<file path="config.mk">
export PLATFORM = asap7
export DESIGN_NAME = riscv_ifq_flat
export DESIGN_NICKNAME = d
export VERILOG_FILES = /design/src/rtl/riscv_pkg.sv /design/src/rtl/riscv_ifq_if.sv /design/src/rtl/riscv_ifq_predecode.sv /design/src/rtl/riscv_ifq.sv /design/src/flat_wrapper.sv
export SDC_FILE = /design/constraint.sdc
export NUM_CORES = 1
export LEC_CHECK = 0
export BUFFER_PORTS_ARGS = -buffer_cell BUFx2_ASAP7_75t_R
export CAP_MARGIN = 20
export CORE_MARGIN = 1
export CORE_UTILIZATION = 65
export CORNER = BC
export DETAILED_ROUTE_END_ITERATION = 7
export GPL_TIMING_DRIVEN = 0
export PLACE_DENSITY = 0.85
export SLEW_MARGIN = 15
export SYNTH_ARGS = -nofsm -noshare
export SYNTH_HDL_FRONTEND = slang
export SYNTH_SLANG_ARGS = --single-unit
</file>
<file path="constraint.sdc">
# times in ps, capacitances in fF
create_clock -name clock -period 456 [get_ports clock]
set_input_delay 91.2 -clock clock [delete_from_list [all_inputs] [get_ports clock]]
set_output_delay 91.2 -clock clock [all_outputs]
set_load 0.5 [all_outputs]
</file>
<file path="src/rtl/riscv_pkg.sv">
// Shared RISC-V front-end types: raw fetch beat, queued instruction with
// predecode annotations, and the compressed-instruction test used by decode.
package riscv_pkg;

    localparam logic [31:0] ILEN_RVC = 32'd2;
    localparam logic [31:0] ILEN_RV  = 32'd4;

    typedef struct packed {
        logic [31:0] addr;
        logic [31:0] data;
    } ifu_t;

    typedef struct packed {
        logic [31:0] addr;
        logic [31:0] data;
        logic        is_compressed;
        logic [31:0] next_addr;
    } ifq_t;

    // Any encoding whose low two bits are not 2'b11 is a 16-bit RVC instruction.
    function automatic logic riscv_is_compressed(input logic [1:0] opc_lo);
        return (opc_lo != 2'b11);
    endfunction

endpackage

</file>
<file path="src/rtl/riscv_ifq_if.sv">
// Fetch-side and decode-side signals of the instruction fetch queue.
// slave = the queue itself, master = the fetch/decode environment around it.
interface riscv_ifq_if #(
    parameter int unsigned DEPTH = 8
);
    localparam int unsigned CNT_W = $clog2(DEPTH) + 1;

    logic              ifu_vld;
    riscv_pkg::ifu_t   ifu;
    logic              fetch_stall;
    logic              ifq_vld;
    riscv_pkg::ifq_t   ifq;
    logic              ifq_ack;
    logic [CNT_W-1:0]  ifq_count;
    logic              ifq_overflow;

    modport slave (
        input  ifu_vld,
        input  ifu,
        input  ifq_ack,
        output fetch_stall,
        output ifq_vld,
        output ifq,
        output ifq_count,
        output ifq_overflow
    );

    modport master (
        output ifu_vld,
        output ifu,
        output ifq_ack,
        input  fetch_stall,
        input  ifq_vld,
        input  ifq,
        input  ifq_count,
        input  ifq_overflow
    );

endinterface

</file>
<file path="src/rtl/riscv_ifq_predecode.sv">
// Push-time predecode: annotates a fetched instruction with its size and the
// sequential next address. RVC expansion will slot in here later.
module riscv_ifq_predecode
    import riscv_pkg::*;
(
    input  ifu_t ifu,
    output ifq_t entry
);

    logic        is_rvc;
    logic [31:0] ilen;

    always_comb begin
        is_rvc = riscv_is_compressed(ifu.data[1:0]);
        ilen   = is_rvc ? ILEN_RVC : ILEN_RV;

        entry               = '0;
        entry.addr          = ifu.addr;
        entry.data          = ifu.data;
        entry.is_compressed = is_rvc;
        // 32-bit add wraps naturally past the top of the address space
        entry.next_addr     = ifu.addr + ilen;
    end

endmodule

</file>
<file path="src/rtl/riscv_ifq.sv">
// Instruction fetch queue: circular buffer between fetch and decode with
// fetch throttling, flush and a sticky overflow flag.
module riscv_ifq
    import riscv_pkg::*;
#(
    parameter int unsigned DEPTH        = 8,
    parameter int unsigned STALL_MARGIN = 2
) (
    input  logic        clock,
    input  logic        reset,
    input  logic        flush,
    riscv_ifq_if.slave  bus
);

    localparam int unsigned PTR_W = $clog2(DEPTH);
    localparam int unsigned CNT_W = PTR_W + 1;

    ifq_t             pre_entry;
    ifq_t             mem_q [DEPTH];
    ifq_t             mem_d [DEPTH];
    logic [PTR_W-1:0] wr_ptr_q, wr_ptr_d;
    logic [PTR_W-1:0] rd_ptr_q, rd_ptr_d;
    logic [CNT_W-1:0] count_q,  count_d;
    logic             overflow_q, overflow_d;
    logic [CNT_W-1:0] free_slots;
    logic             full;
    logic             push;
    logic             pop;
    logic             drop;

    riscv_ifq_predecode u_predecode (
        .ifu   (bus.ifu),
        .entry (pre_entry)
    );

    always_comb begin
        pop  = (count_q != '0) && bus.ifq_ack;
        full = (count_q == CNT_W'(DEPTH));
        // A full queue still accepts a push when the head leaves in the same cycle
        push = bus.ifu_vld && !flush && (!full || pop);
        drop = bus.ifu_vld && !flush && full && !pop;

        wr_ptr_d   = wr_ptr_q;
        rd_ptr_d   = rd_ptr_q;
        count_d    = count_q;
        overflow_d = overflow_q | drop;
        mem_d      = mem_q;

        if (flush) begin
            wr_ptr_d = '0;
            rd_ptr_d = '0;
            count_d  = '0;
        end else begin
            if (push) begin
                wr_ptr_d        = wr_ptr_q + PTR_W'(1);
                mem_d[wr_ptr_q] = pre_entry;
            end
            if (pop) begin
                rd_ptr_d = rd_ptr_q + PTR_W'(1);
            end
            count_d = count_q + CNT_W'(push) - CNT_W'(pop);
        end
    end

    always_ff @(posedge clock) begin
        if (reset) begin
            wr_ptr_q   <= '0;
            rd_ptr_q   <= '0;
            count_q    <= '0;
            overflow_q <= 1'b0;
        end else begin
            wr_ptr_q   <= wr_ptr_d;
            rd_ptr_q   <= rd_ptr_d;
            count_q    <= count_d;
            overflow_q <= overflow_d;
        end
    end

    // Payload storage needs no reset: it is only observed while ifq_vld is high.
    always_ff @(posedge clock) begin
        mem_q <= mem_d;
    end

    always_comb begin
        free_slots = CNT_W'(DEPTH) - count_q;
    end

    assign bus.fetch_stall  = (free_slots <= CNT_W'(STALL_MARGIN));
    assign bus.ifq_vld      = (count_q != '0);
    assign bus.ifq          = mem_q[rd_ptr_q];
    assign bus.ifq_count    = count_q;
    assign bus.ifq_overflow = overflow_q;

endmodule

</file>
<file path="src/flat_wrapper.sv">
// flat-port wrapper written by rule: the top's interface ports become plain ports
module riscv_ifq_flat import riscv_pkg::*;
#(
    parameter int unsigned DEPTH        = 8,
    parameter int unsigned STALL_MARGIN = 2
)
  (clock, reset, flush, bus_ifu_vld, bus_ifu, bus_ifq_ack, bus_fetch_stall, bus_ifq_vld, bus_ifq, bus_ifq_count, bus_ifq_overflow);
  riscv_ifq_if #(.DEPTH(DEPTH)) bus_i ();
  input  logic clock;
  input  logic reset;
  input  logic flush;
  input wire logic [$bits(bus_i.ifu_vld)-1:0] bus_ifu_vld;
  input wire logic [$bits(bus_i.ifu)-1:0] bus_ifu;
  input wire logic [$bits(bus_i.ifq_ack)-1:0] bus_ifq_ack;
  output wire logic [$bits(bus_i.fetch_stall)-1:0] bus_fetch_stall;
  output wire logic [$bits(bus_i.ifq_vld)-1:0] bus_ifq_vld;
  output wire logic [$bits(bus_i.ifq)-1:0] bus_ifq;
  output wire logic [$bits(bus_i.ifq_count)-1:0] bus_ifq_count;
  output wire logic [$bits(bus_i.ifq_overflow)-1:0] bus_ifq_overflow;
  assign bus_i.ifu_vld = bus_ifu_vld;
  assign bus_i.ifu = bus_ifu;
  assign bus_i.ifq_ack = bus_ifq_ack;
  assign bus_fetch_stall = bus_i.fetch_stall;
  assign bus_ifq_vld = bus_i.ifq_vld;
  assign bus_ifq = bus_i.ifq;
  assign bus_ifq_count = bus_i.ifq_count;
  assign bus_ifq_overflow = bus_i.ifq_overflow;
  riscv_ifq #(.DEPTH(DEPTH), .STALL_MARGIN(STALL_MARGIN)) u_core (.clock(clock), .reset(reset), .flush(flush), .bus(bus_i));
endmodule
</file>
# Word-level counts from Yosys, hierarchy flattened
# Index checks and enable logic that the tools add are counted.
# totals
reg_bits	787
input_bits	69
output_inout_bits	104
# classes
add_sub_neg	6
magnitude_cmp	4
eq_ne	2
muxes	7
bitwise_logic	4
n_reduce_logical	13
# ops
operator	count
bitwise mux 776 bit	1
binary-select mux 97 bit (select 3 bit)	1
demux 97 bit (select 3 bit)	1
2-to-1 mux 97 bit	3
adder 32 x 3 -> 32 bit	1
>= comparator 4 bit (second input constant)	2
inverter 3 -> 4 bit	2
adder 3 x 1 -> 3 bit (second input constant)	2
logical AND 1 bit	6
adder 4 x 1 -> 4 bit	1
equality test 4 bit (second input constant)	1
less-or-equal comparator 4 x 2 -> 1 bit (second input constant)	1
< comparator 4 x 1 -> 1 bit (second input constant)	1
nonzero test 4 bit	1
subtractor 4 x 1 -> 4 bit	1
subtractor 4 bit (first input constant)	1
logical NOT 1 bit	3
2-to-1 mux 3 bit	1
!= test 2 bit (second input constant)	1
AND reduction 2 bit	1
OR reduction 2 bit	1
logical OR 1 bit	1
inverter 1 bit	1
bitwise OR 1 bit	1

# Longest topological paths before layout
# Gate-level depths: netlist (run 1).
# logic_depth
ltp_word	6
depth_mapped	9
depth_no_buf	8

# Hierarchy
# Synthesis (run 1) repeated with hierarchy kept, for this count alone.
# hier_totals
cells_unflattened	4539
area_unflattened_um2	564.567
# modules_own_cells
module	instances	cells_each	area_each_um2	seq_area_each_um2
riscv_ifq	1	4398	550.133	229.489
riscv_ifq_predecode	1	141	14.434	0.000

# Worst setup path before layout (run 1)
# Ideal clock, no wire load.
# synth_path
path_kind	reg2out
startpoint	register u_core.rd_ptr_q[1]
endpoint	output port bus_ifq[65]
arrival_time_ps	185.8
required_time_ps	364.8
slack_ps	179.0
stages_incl_launch_ff	9
path_buffers	5
path_cell_list	DFFHQNx1 BUFx2 BUFx2 BUFx2 BUFx2 AO21x1 AO21x1 OA21x2 BUFx2
# synth_via
elab_chain_len	4
# synth_lines
item	line_no	source
start, declared	riscv_ifq.sv:22	logic [PTR_W-1:0] rd_ptr_q, rd_ptr_d;
start signal, assigned	riscv_ifq.sv:73	rd_ptr_q <= rd_ptr_d;
inverter 3 -> 4 bit (not written as such)	riscv_ifq.sv:90	assign bus.ifq = mem_q[rd_ptr_q];
binary-select mux 97 bit (select 3 bit)	riscv_ifq.sv:90	
2-to-1 mux 97 bit (not written as such) (2 in a row)	riscv_ifq.sv:90	
end, declared	flat_wrapper.sv:17	output wire logic [$bits(bus_i.ifq)-1:0] bus_ifq;
# No other way between the ends. The select of a mux whose other input is x is not followed.

# Final worst setup path (run 1)
# layout_path
startpoint	register u_core.rd_ptr_q[0]
endpoint	output port bus_ifq[65]
# Same word-level chain as after synthesis.

==> results of run 1 <==
## sequential cells by signal (all words and copies together), names as in the netlist
signal	count
u_core.wr_ptr_q	3
u_core.bus.ifq_count	4
u_core.bus.ifq_overflow	1
u_core.rd_ptr_q	3
u_core.mem_q	768
## report_power, final
part / switching (mW) / internal [mW] / total (mW)
sequential: 0.144 / 2.91 / 3.05
clock: 0.943 / 0.973 / 1.92
combinational: 0.506 / 0.675 / 1.18
total: 1.59 / 4.55 / 6.15
## cell usage after synthesis
master / n
BUFx2: 340
AND2x4: 1
AND5x2: 1
AND5x1: 12
OA21x2: 442
BUFx6f: 7
INVx1: 397
XNOR2x2: 11
NAND3x1: 8
AO21x1: 639
BUFx3: 27
OR3x1: 109
OAI21x1: 6
OR5x1: 6
FAx1: 1
AND2x2: 189
NOR2x1: 229
NAND2x2: 1
INVx3: 1
AND3x1: 138
DFFHQNx1: 779
BUFx4f: 3
AND4x1: 33
OA211x2: 289
AND3x2: 3
OR2x2: 17
INVx2: 1
AOI21x1: 20
XOR2x2: 25
NAND2x1: 594
## worst max-delay path, stage by stage, from the launching register on
cell,delay (ps)
DFFHQNx1,42
BUFx2,33
BUFx2,38
BUFx2,37
BUFx2,32
AO21x1,21
OA21x2,18
BUFx2,14
BUFx2,12
## per-layer routing
layer | routed length, um | track usage (%)
M7 | 15 | 0.119
M6 | 32 | 0.00666
M5 | 534 | 4.08
M4 | 2680 | 6.71
M3 | 6980 | 37.2
M2 | 4710 | 42.8
## path summary, 6_finish.rpt
path | endpoint | start | cells after the start | slack, ps
worst max register to register | u_core.mem_q[111]$_DFFE_PP_ | u_core.bus.ifq_count[2]$_SDFF_PP0_ | 9 | 175
worst min register to register | u_core.mem_q[207]$_DFFE_PP_ | u_core.mem_q[207]$_DFFE_PP_ | 1 | 37
worst min-delay path | u_core.bus.ifq_overflow$_SDFF_PP0_ | reset | 2 | 23
worst max-delay path | bus_ifq[65] | u_core.rd_ptr_q[0]$_SDFFE_PP0P_ | 8 | 27
## cell type report
class | instances | share of cell area [%]
plain buffers | 377 | 4.98
multi-input cells | 2774 | 45.9
clock inverters | 10 | 0.173
flip-flops and latches | 779 | 39.7
clock buffers | 63 | 2.75
well taps | 266 | 1.35
repair buffers | 165 | 2.10
inverters | 399 | 3.06
## per-stage QoR
stage          utilization (%)  worst slack [ps]  hold WS [ps]  total power [mW]
6_report                  69.8              27.3          23.2              6.15
5_1_grt                   69.8              25.1          20.7              6.24
4_1_cts                   69.8              33.2          19.9              6.12
3_5_place_dp              67.7               117          36.5              4.30
3_3_place_gp              67.7               117          36.2              4.29
2_1_floorplan                -               179          35.5              4.05
## logic make-up after synthesis
family	Yosys count
AOI/OAI and AO/OA	1396
and+or+nand+nor	1341
DFF	779
buffers and inverters	776
xor gates and xnor gates	36
adders and majority gates	1
==> results_dict.tcl, run 1 <==
set metrics [dict create \
    hp-class "input port to flop" \
    wirelength_mm 15.0 \
    synth_comb_area_leader "compound AO/OA/AOI/OAI gates" \
    yosys.area_share.simple_pct 22.2 \
    final_max_slew_viol_count 0 \
    synth_seq_cells 779 \
    globalplace.congestion 0.650 \
    cts_setup_buffers 0 \
    routed_via_density 8.54 \
    synth_xor_area_share_pct 1.08 \
    layout_worst_path_cycle_share_pct 94.0 \
    syn_area_um2 536 \
    cts_buffers 40 \
    rows 106 \
    drc 0 \
    postSynthCellCount 4329 \
    cts_sinks 779 \
    worst_pin_slew_ps 94.3 \
    yosysTopAreaCellShare_pct 42.4 \
    hold_violations 0 \
    wire_per_inst_um 3.09 \
    setup_tns_ps 0 \
    route.vias.total 41273 \
    slew_headroom_pct 70.5 \
    fin_area_um2 573 \
    setup_violations 0 \
    finalNonFillerCells 4833 \
    area_delta_synth_final_pct 6.81 \
    n_antenna_cell 0 \
    num-fill-cells 4323 \
    final_cell_mix "779 x DFFHQNx1, 639 x AO21x1, 594 x NAND2x1" \
    root_buffer "BUFx8" \
    first_pass_iters 4 \
    finalCriticalPeriod_ps 429 \
    yosys_warnings 1 \
    multi_input_area_um2 263 \
    final-seq-area_um2 227 \
    synth.avg_cell_area_um2 0.124 \
    status "completed" \
    fin_skew_ps 9.50 \
    crit_required_ps 365 \
    cp.arrival_ps 337 \
    die-area_um2 944 \
    grt_pass1_wl_mm 21.3 \
    end_kind "output pin" \
    drtIter0Drc 1101 \
    ys_seq_area_share_pct 42.4 \
    clk_latency_ps 78 \
    criticalPathCategory "flop to output pin" \
    grt_start_max_net_pins 27 \
    fp.dieW_um 30.7 \
    synth_top_area_cell "DFFHQNx1" \
    ios 173 \
    antenna_left 0 \
    cts_tree "built" \
    initial_core_util_pct 65.3 \
    final_common_cell "DFFHQNx1" \
    maxCapViolCount 0 \
    layout.nets 4606 \
    rsz0062_at_grt "no" \
    clk_pin_slew_ps 14 \
    p_leak_nw 416 \
    cts-resized-gates 0 \
    io_buffer_count 165 \
    synth_compound_area_share_pct 25.7 \
    synth_fp_nets 4399 \
    cp-start-kind "flop" \
    cts.path.max_buffers 3 \
    grt-ovfl-total 0 \
    grt_usage_pct 18.6 \
    dp_cells 4760 \
    powerDensity_mw_per_mm2 10700 \
    cts_hold_buf 0 \
    die_y_um 30.7 \
    drive_above_1_share_pct 34.9 \
    synth_fa_ha_area_share_pct 0.0381 \
    post-dp-hpwl_mm 10.7 \
    yosys.cell_types.count 30 \
    peakVddDrop_uv 4940 \
    htree_levels 2 \
    core_um2 821 \
    ys_top_cells_by_area "DFFHQNx1 42%, AO21x1 10%, NAND2x1 9.7%, OA21x2 8.4%, OA211x2 6.3%" \
    fmax_mhz 2330 \
    first_global_vias 35559 \
    path_max_fanout 10 \
    dpl_cell_area_um2 556 \
]
(Power assumes the default switching activity.)
==> inputs of run 2 (changes only) <==
Settings changed: CELL_PAD_IN_SITES_DETAIL_PLACEMENT from default to 2, CELL_PAD_IN_SITES_GLOBAL_PLACEMENT from default to 2, CORE_UTILIZATION 65 to 44, PLACE_DENSITY 0.85 to 0.87.
==> results_dict.tcl, run 2 (synthesis gave the netlist of run 1 again) <==
set metrics [dict create \
    status "completed" \
    route.vias.total 41572 \
    slowest_stage "DFFHQNx1" \
    regMostFlops "u_core.mem_q" \
    crit_path_start "u_core.rd_ptr_q[1]$_SDFFE_PP0P_" \
    cpMostUsedCell "BUFx2" \
    final_common_cell "DFFHQNx1" \
    worst_pin_slew_ps 111 \
    globalplace.congestion 0.614 \
    n_antenna_cell 0 \
    wirelength_mm 17.7 \
    cp.arrival_ps 334 \
    path_max_fanout 10 \
    fmax_mhz 2350 \
    cts_sinks 779 \
    rsz0062_at_grt "no" \
    fp.dieW_um 36.9 \
    layout.nets 4609 \
    io_buffer_count 165 \
    cts_setup_buffers 0 \
    grt_start_max_net_pins 26 \
    cp_top_family "buffers and inverters" \
    powerDensity_mw_per_mm2 11000 \
    cts-resized-gates 0 \
    worstHoldStart "reset" \
    criticalPathCategory "flop to output pin" \
    largest_reg_flops 768 \
    root_buffer "BUFx8" \
    final_cell_mix "779 x DFFHQNx1, 639 x AO21x1, 594 x NAND2x1" \
    cts_hold_buf 0 \
    grt-ovfl-total 0 \
    routed_via_density 8.50 \
    antenna_left 0 \
    maxCapViolCount 0 \
    cts_tree "built" \
    setup_tns_ps 0 \
    utilization_pct 47.9 \
    grt_pass1_wl_mm 24.7 \
    layout_worst_path_cycle_share_pct 93.3 \
    drtIter0Drc 861 \
    worst_hold_slack_ps 23.1 \
    cp-start-kind "flop" \
    initial_core_util_pct 44.5 \
    p_leak_nw 418 \
    cts_buffers 43 \
    die_y_um 36.9 \
    wire_per_inst_um 3.62 \
    clk_latency_ps 79 \
    clk_pin_slew_ps 15 \
    core_mm2 0.00120 \
    first_pass_iters 4 \
    fin_skew_ps 7.85 \
    num-fill-cells 7953 \
    rows 128 \
    crit_required_ps 365 \
    post-dp-hpwl_mm 12.8 \
    ios 173 \
    htree_levels 2 \
    cp.buffers_inverters 6 \
    hp-class "input port to flop" \
    end_kind "output pin" \
    max_stage_delay_ps 42 \
    area_delta_synth_final_pct 7.57 \
    multi_input_area_um2 263 \
    peakVddDrop_uv 4210 \
    grt_usage_pct 15.2 \
    crit_path_cell_trace "BUFx2 > BUFx2 > BUFx2 > BUFx2 > AO21x1 > AO21x1 > OA21x2 > BUFx2 > BUFx2" \
    first_global_vias 37850 \
    final_max_slew_viol_count 0 \
    worstReg2RegStart "u_core.bus.ifq_count[2]$_SDFF_PP0_" \
    final-seq-area_um2 227 \
    drive_above_1_share_pct 35.0 \
    drc 0 \
    die-area_mm2 0.00136 \
    finalCriticalPeriod_ps 426 \
    setup_violations 0 \
    hold_violations 0 \
    cts.path.max_buffers 3 \
    slew_headroom_pct 65.2 \
]
==> run 2: cell types whose count changed in the layout (fill, tap and decap cells not counted), moves of 2 or more <==
cell / delta
BUFx4f: -6
BUFx16f: +4
BUFx24: +4
INVx3: +2
INVx8: -2
==> run 2: path summary, 6_finish.rpt <==
path                                        end  slack [ps]  depth (start not counted)
max                                 bus_ifq[65]          30                          9
min reg2reg         u_core.mem_q[692]$_DFFE_PP_          37                          1
min          u_core.bus.ifq_overflow$_SDFF_PP0_          23                          2
max reg2reg         u_core.mem_q[252]$_DFFE_PP_         170                          8
==> run 2: through the flow <==
stage	power, mW	std cells	area (um^2)	setup WS [ps]
floorplan	4.05	4329	536	179
global placement	4.31	4815	558	116
detailed placement	4.33	4815	558	112
CTS	6.36	4892	577	28.4
global route	6.48	4892	577	23.2
finish	6.36	4892	577	30.3
==> run 2: cell type report <==
cell class / count / area share (%)
Clock inverter: 12 / 0.220
Timing Repair Buffer: 165 / 2.09
Inverter: 399 / 3.03
Clock buffer: 65 / 3.11
Tap cell: 321 / 1.62
Buffer: 377 / 4.94
Multi-Input combinational cell: 2774 / 45.6
Sequential cell: 779 / 39.4
==> run 2: power breakdown <==
part	total (mW)	switching, mW	internal (mW)	leakage (nW)
combinational	1.20	0.524	0.675	284
sequential	3.05	0.146	2.91	115
clock	2.11	0.983	1.12	18.6
==> run 2: layer usage <==
metal | global-route usage (%) | routed length (um)
M5 | 2.36 | 417
M2 | 35.1 | 6700
M7 | 0 | 4
M4 | 3.69 | 1830
M3 | 32.4 | 8780
M6 | 0 | 0
==> run 2: worst register-to-register path, delay by kind of cell (launching register included) <==
family | cells | stage delay [ps]
and+or+nand+nor | 4 | 121
buffers and inverters | 3 | 97
DFF | 1 | 38
AOI/OAI and AO/OA | 1 | 18
==> inputs of run 3 (changes only) <==
Settings changed: CORE_ASPECT_RATIO from default to 1.4.
==> results_dict.tcl, run 3 (synthesis gave the netlist of run 1 again) <==
set metrics [dict create \
    status "completed" \
    cts-resized-gates 0 \
    crit_required_ps 365 \
    hp-class "input port to flop" \
    max_stage_delay_ps 41 \
    final_cell_mix "779 x DFFHQNx1, 639 x AO21x1, 594 x NAND2x1" \
    core_mm2 0.00121 \
    grt_start_max_net_pins 26 \
    io_buffer_count 165 \
    hold-path-endpoint "u_core.bus.ifq_overflow$_SDFF_PP0_" \
    grt-ovfl-total 0 \
    slew_headroom_pct 67.1 \
    area_delta_synth_final_pct 7.48 \
    maxCapViolCount 0 \
    drc 0 \
    n_antenna_cell 0 \
    fp.dieW_um 31.5 \
    grt_pass1_wl_mm 24.7 \
    utilization_pct 47.7 \
    antenna_left 0 \
    grt_usage_pct 15.2 \
    ios 173 \
    rr_worst_depth 8 \
    cp_top_family "buffers and inverters" \
    root_buffer "BUFx8" \
    cp.buffers_inverters 6 \
    regMostFlops "u_core.mem_q" \
    wire_per_inst_um 3.58 \
    finalNonFillerCells 4946 \
    cts.path.max_buffers 3 \
    cts_buffers 40 \
    routed_via_density 8.33 \
    fin_skew_ps 9.10 \
    setup_tns_ps 0 \
    worstHoldStart "reset" \
    r2r_slack_ps 171 \
    largest_reg_flops 768 \
    powerDensity_mw_per_mm2 10700 \
    dp_cells 4875 \
    first_pass_iters 5 \
    end_kind "output pin" \
    layout_worst_path_cycle_share_pct 97.0 \
    cts_setup_buffers 0 \
    die-area_mm2 0.00136 \
    drtIter0Drc 741 \
    p_leak_nw 416 \
    final_max_slew_viol_count 0 \
    layout.nets 4606 \
    finalCriticalPeriod_ps 442 \
    final_common_cell "DFFHQNx1" \
    first_global_vias 38031 \
    hold_violations 0 \
    drive_above_1_share_pct 34.9 \
    initial_core_util_pct 44.4 \
    wirelength_mm 17.7 \
    globalplace.congestion 0.618 \
    worst_pin_slew_ps 105 \
    crit_path_cell_trace "BUFx2 > BUFx2 > BUFx2 > BUFx2 > AO21x1 > OA21x2 > BUFx2 > BUFx2" \
    rows 152 \
    worstHoldPathCells 2 \
    cp.arrival_ps 351 \
    wl_m3_mm 9.19 \
    cpMostUsedCell "BUFx2" \
    fin_area_um2 576 \
    top_layer "M7" \
    setup_violations 0 \
    cts_hold_buf 0 \
    peakVddDrop_uv 3940 \
    worstReg2RegStart "u_core.bus.ifq_count[1]$_SDFF_PP0_" \
    m4_length_mm 1.64 \
    rsz0062_at_grt "no" \
    clk_latency_ps 78 \
    path_max_fanout 10 \
    total_power_mw 6.18 \
    dpl_cell_area_um2 559 \
    htree_levels 2 \
    cts_tree "built" \
    fmax_mhz 2260 \
    wl_m2_mm 6.41 \
    criticalPathCategory "flop to output pin" \
    rr_endpoint "u_core.mem_q[98]$_DFFE_PP_" \
    route.vias.total 41213 \
    num-fill-cells 8058 \
    post-dp-hpwl_mm 12.8 \
    cts_sinks 779 \
    clk_pin_slew_ps 15 \
    slowest_stage "DFFHQNx1" \
    die_y_um 43.3 \
    cp-start-kind "flop" \
]
## run 3: cell count changes in the layout (fill, tap and decap cells not counted)
cell / delta
BUFx24: -2
BUFx16f: -4
BUFx4f: +1
BUFx12: -1
INVx8: +2
INVx6: -2
INVx5: -1
INVx3: +1
## run 3: worst max path at each step
| stage | start | depth (start not counted) | slack [ps] | endpoint |
|---|---|---|---|---|
| after global placement | u_core.rd_ptr_q[0]$_SDFFE_PP0P_ | 8 | 103 | bus_ifq[65] |
| after floorplan | u_core.rd_ptr_q[1]$_SDFFE_PP0P_ | 8 | 179 | bus_ifq[65] |
| after CTS | u_core.rd_ptr_q[0]$_SDFFE_PP0P_ | 8 | 13 | bus_ifq[65] |
| after detailed placement | u_core.rd_ptr_q[0]$_SDFFE_PP0P_ | 8 | 102 | bus_ifq[65] |
| after global routing | u_core.rd_ptr_q[0]$_SDFFE_PP0P_ | 8 | 7 | bus_ifq[65] |
| final | u_core.rd_ptr_q[0]$_SDFFE_PP0P_ | 8 | 14 | bus_ifq[65] |
## run 3: cell type report
cell class	instances	area, um^2	area share [%]
multi-input combinational	2774	263	45.6
buffer	377	28.5	4.95
sequential	779	227	39.4
clock buffer	59	15.6	2.71
tap	381	11.1	1.93
inverter	399	17.5	3.04
clock inverter	12	1.30	0.225
timing repair buffer	165	12.0	2.09
## run 3: per-stage QoR
stage,worst slack [ps],hold slack (ps)
6_report,13.8,22.9
5_1_grt,7.44,15.2
4_1_cts,12.8,15.8
3_5_place_dp,102,36.5
3_3_place_gp,103,36.2
2_1_floorplan,179,35.5
## run 3: worst reg2reg max path, stage delays in order, from the launching register on
cell and delay [ps]:
DFFHQNx1 52, AND3x1 22, AND3x2 23, OR5x1 37
BUFx3 21, BUFx3 34, BUFx3 42, NAND2x1 26
OA21x2 17
## run 3: report_power, final
| group | switching (mW) | internal, mW |
|---|---|---|
| Combinational | 0.520 | 0.675 |
| Sequential | 0.145 | 2.91 |
| Clock | 0.957 | 0.980 |
| Total | 1.62 | 4.56 |
## run 3: layer usage
metal  track usage, %  vias up
M1                  -    14716
M2               32.9    23921
M3               34.3     2320
M4               2.99      252
M5               2.83        2
M6                  0        2
M7                  0        -
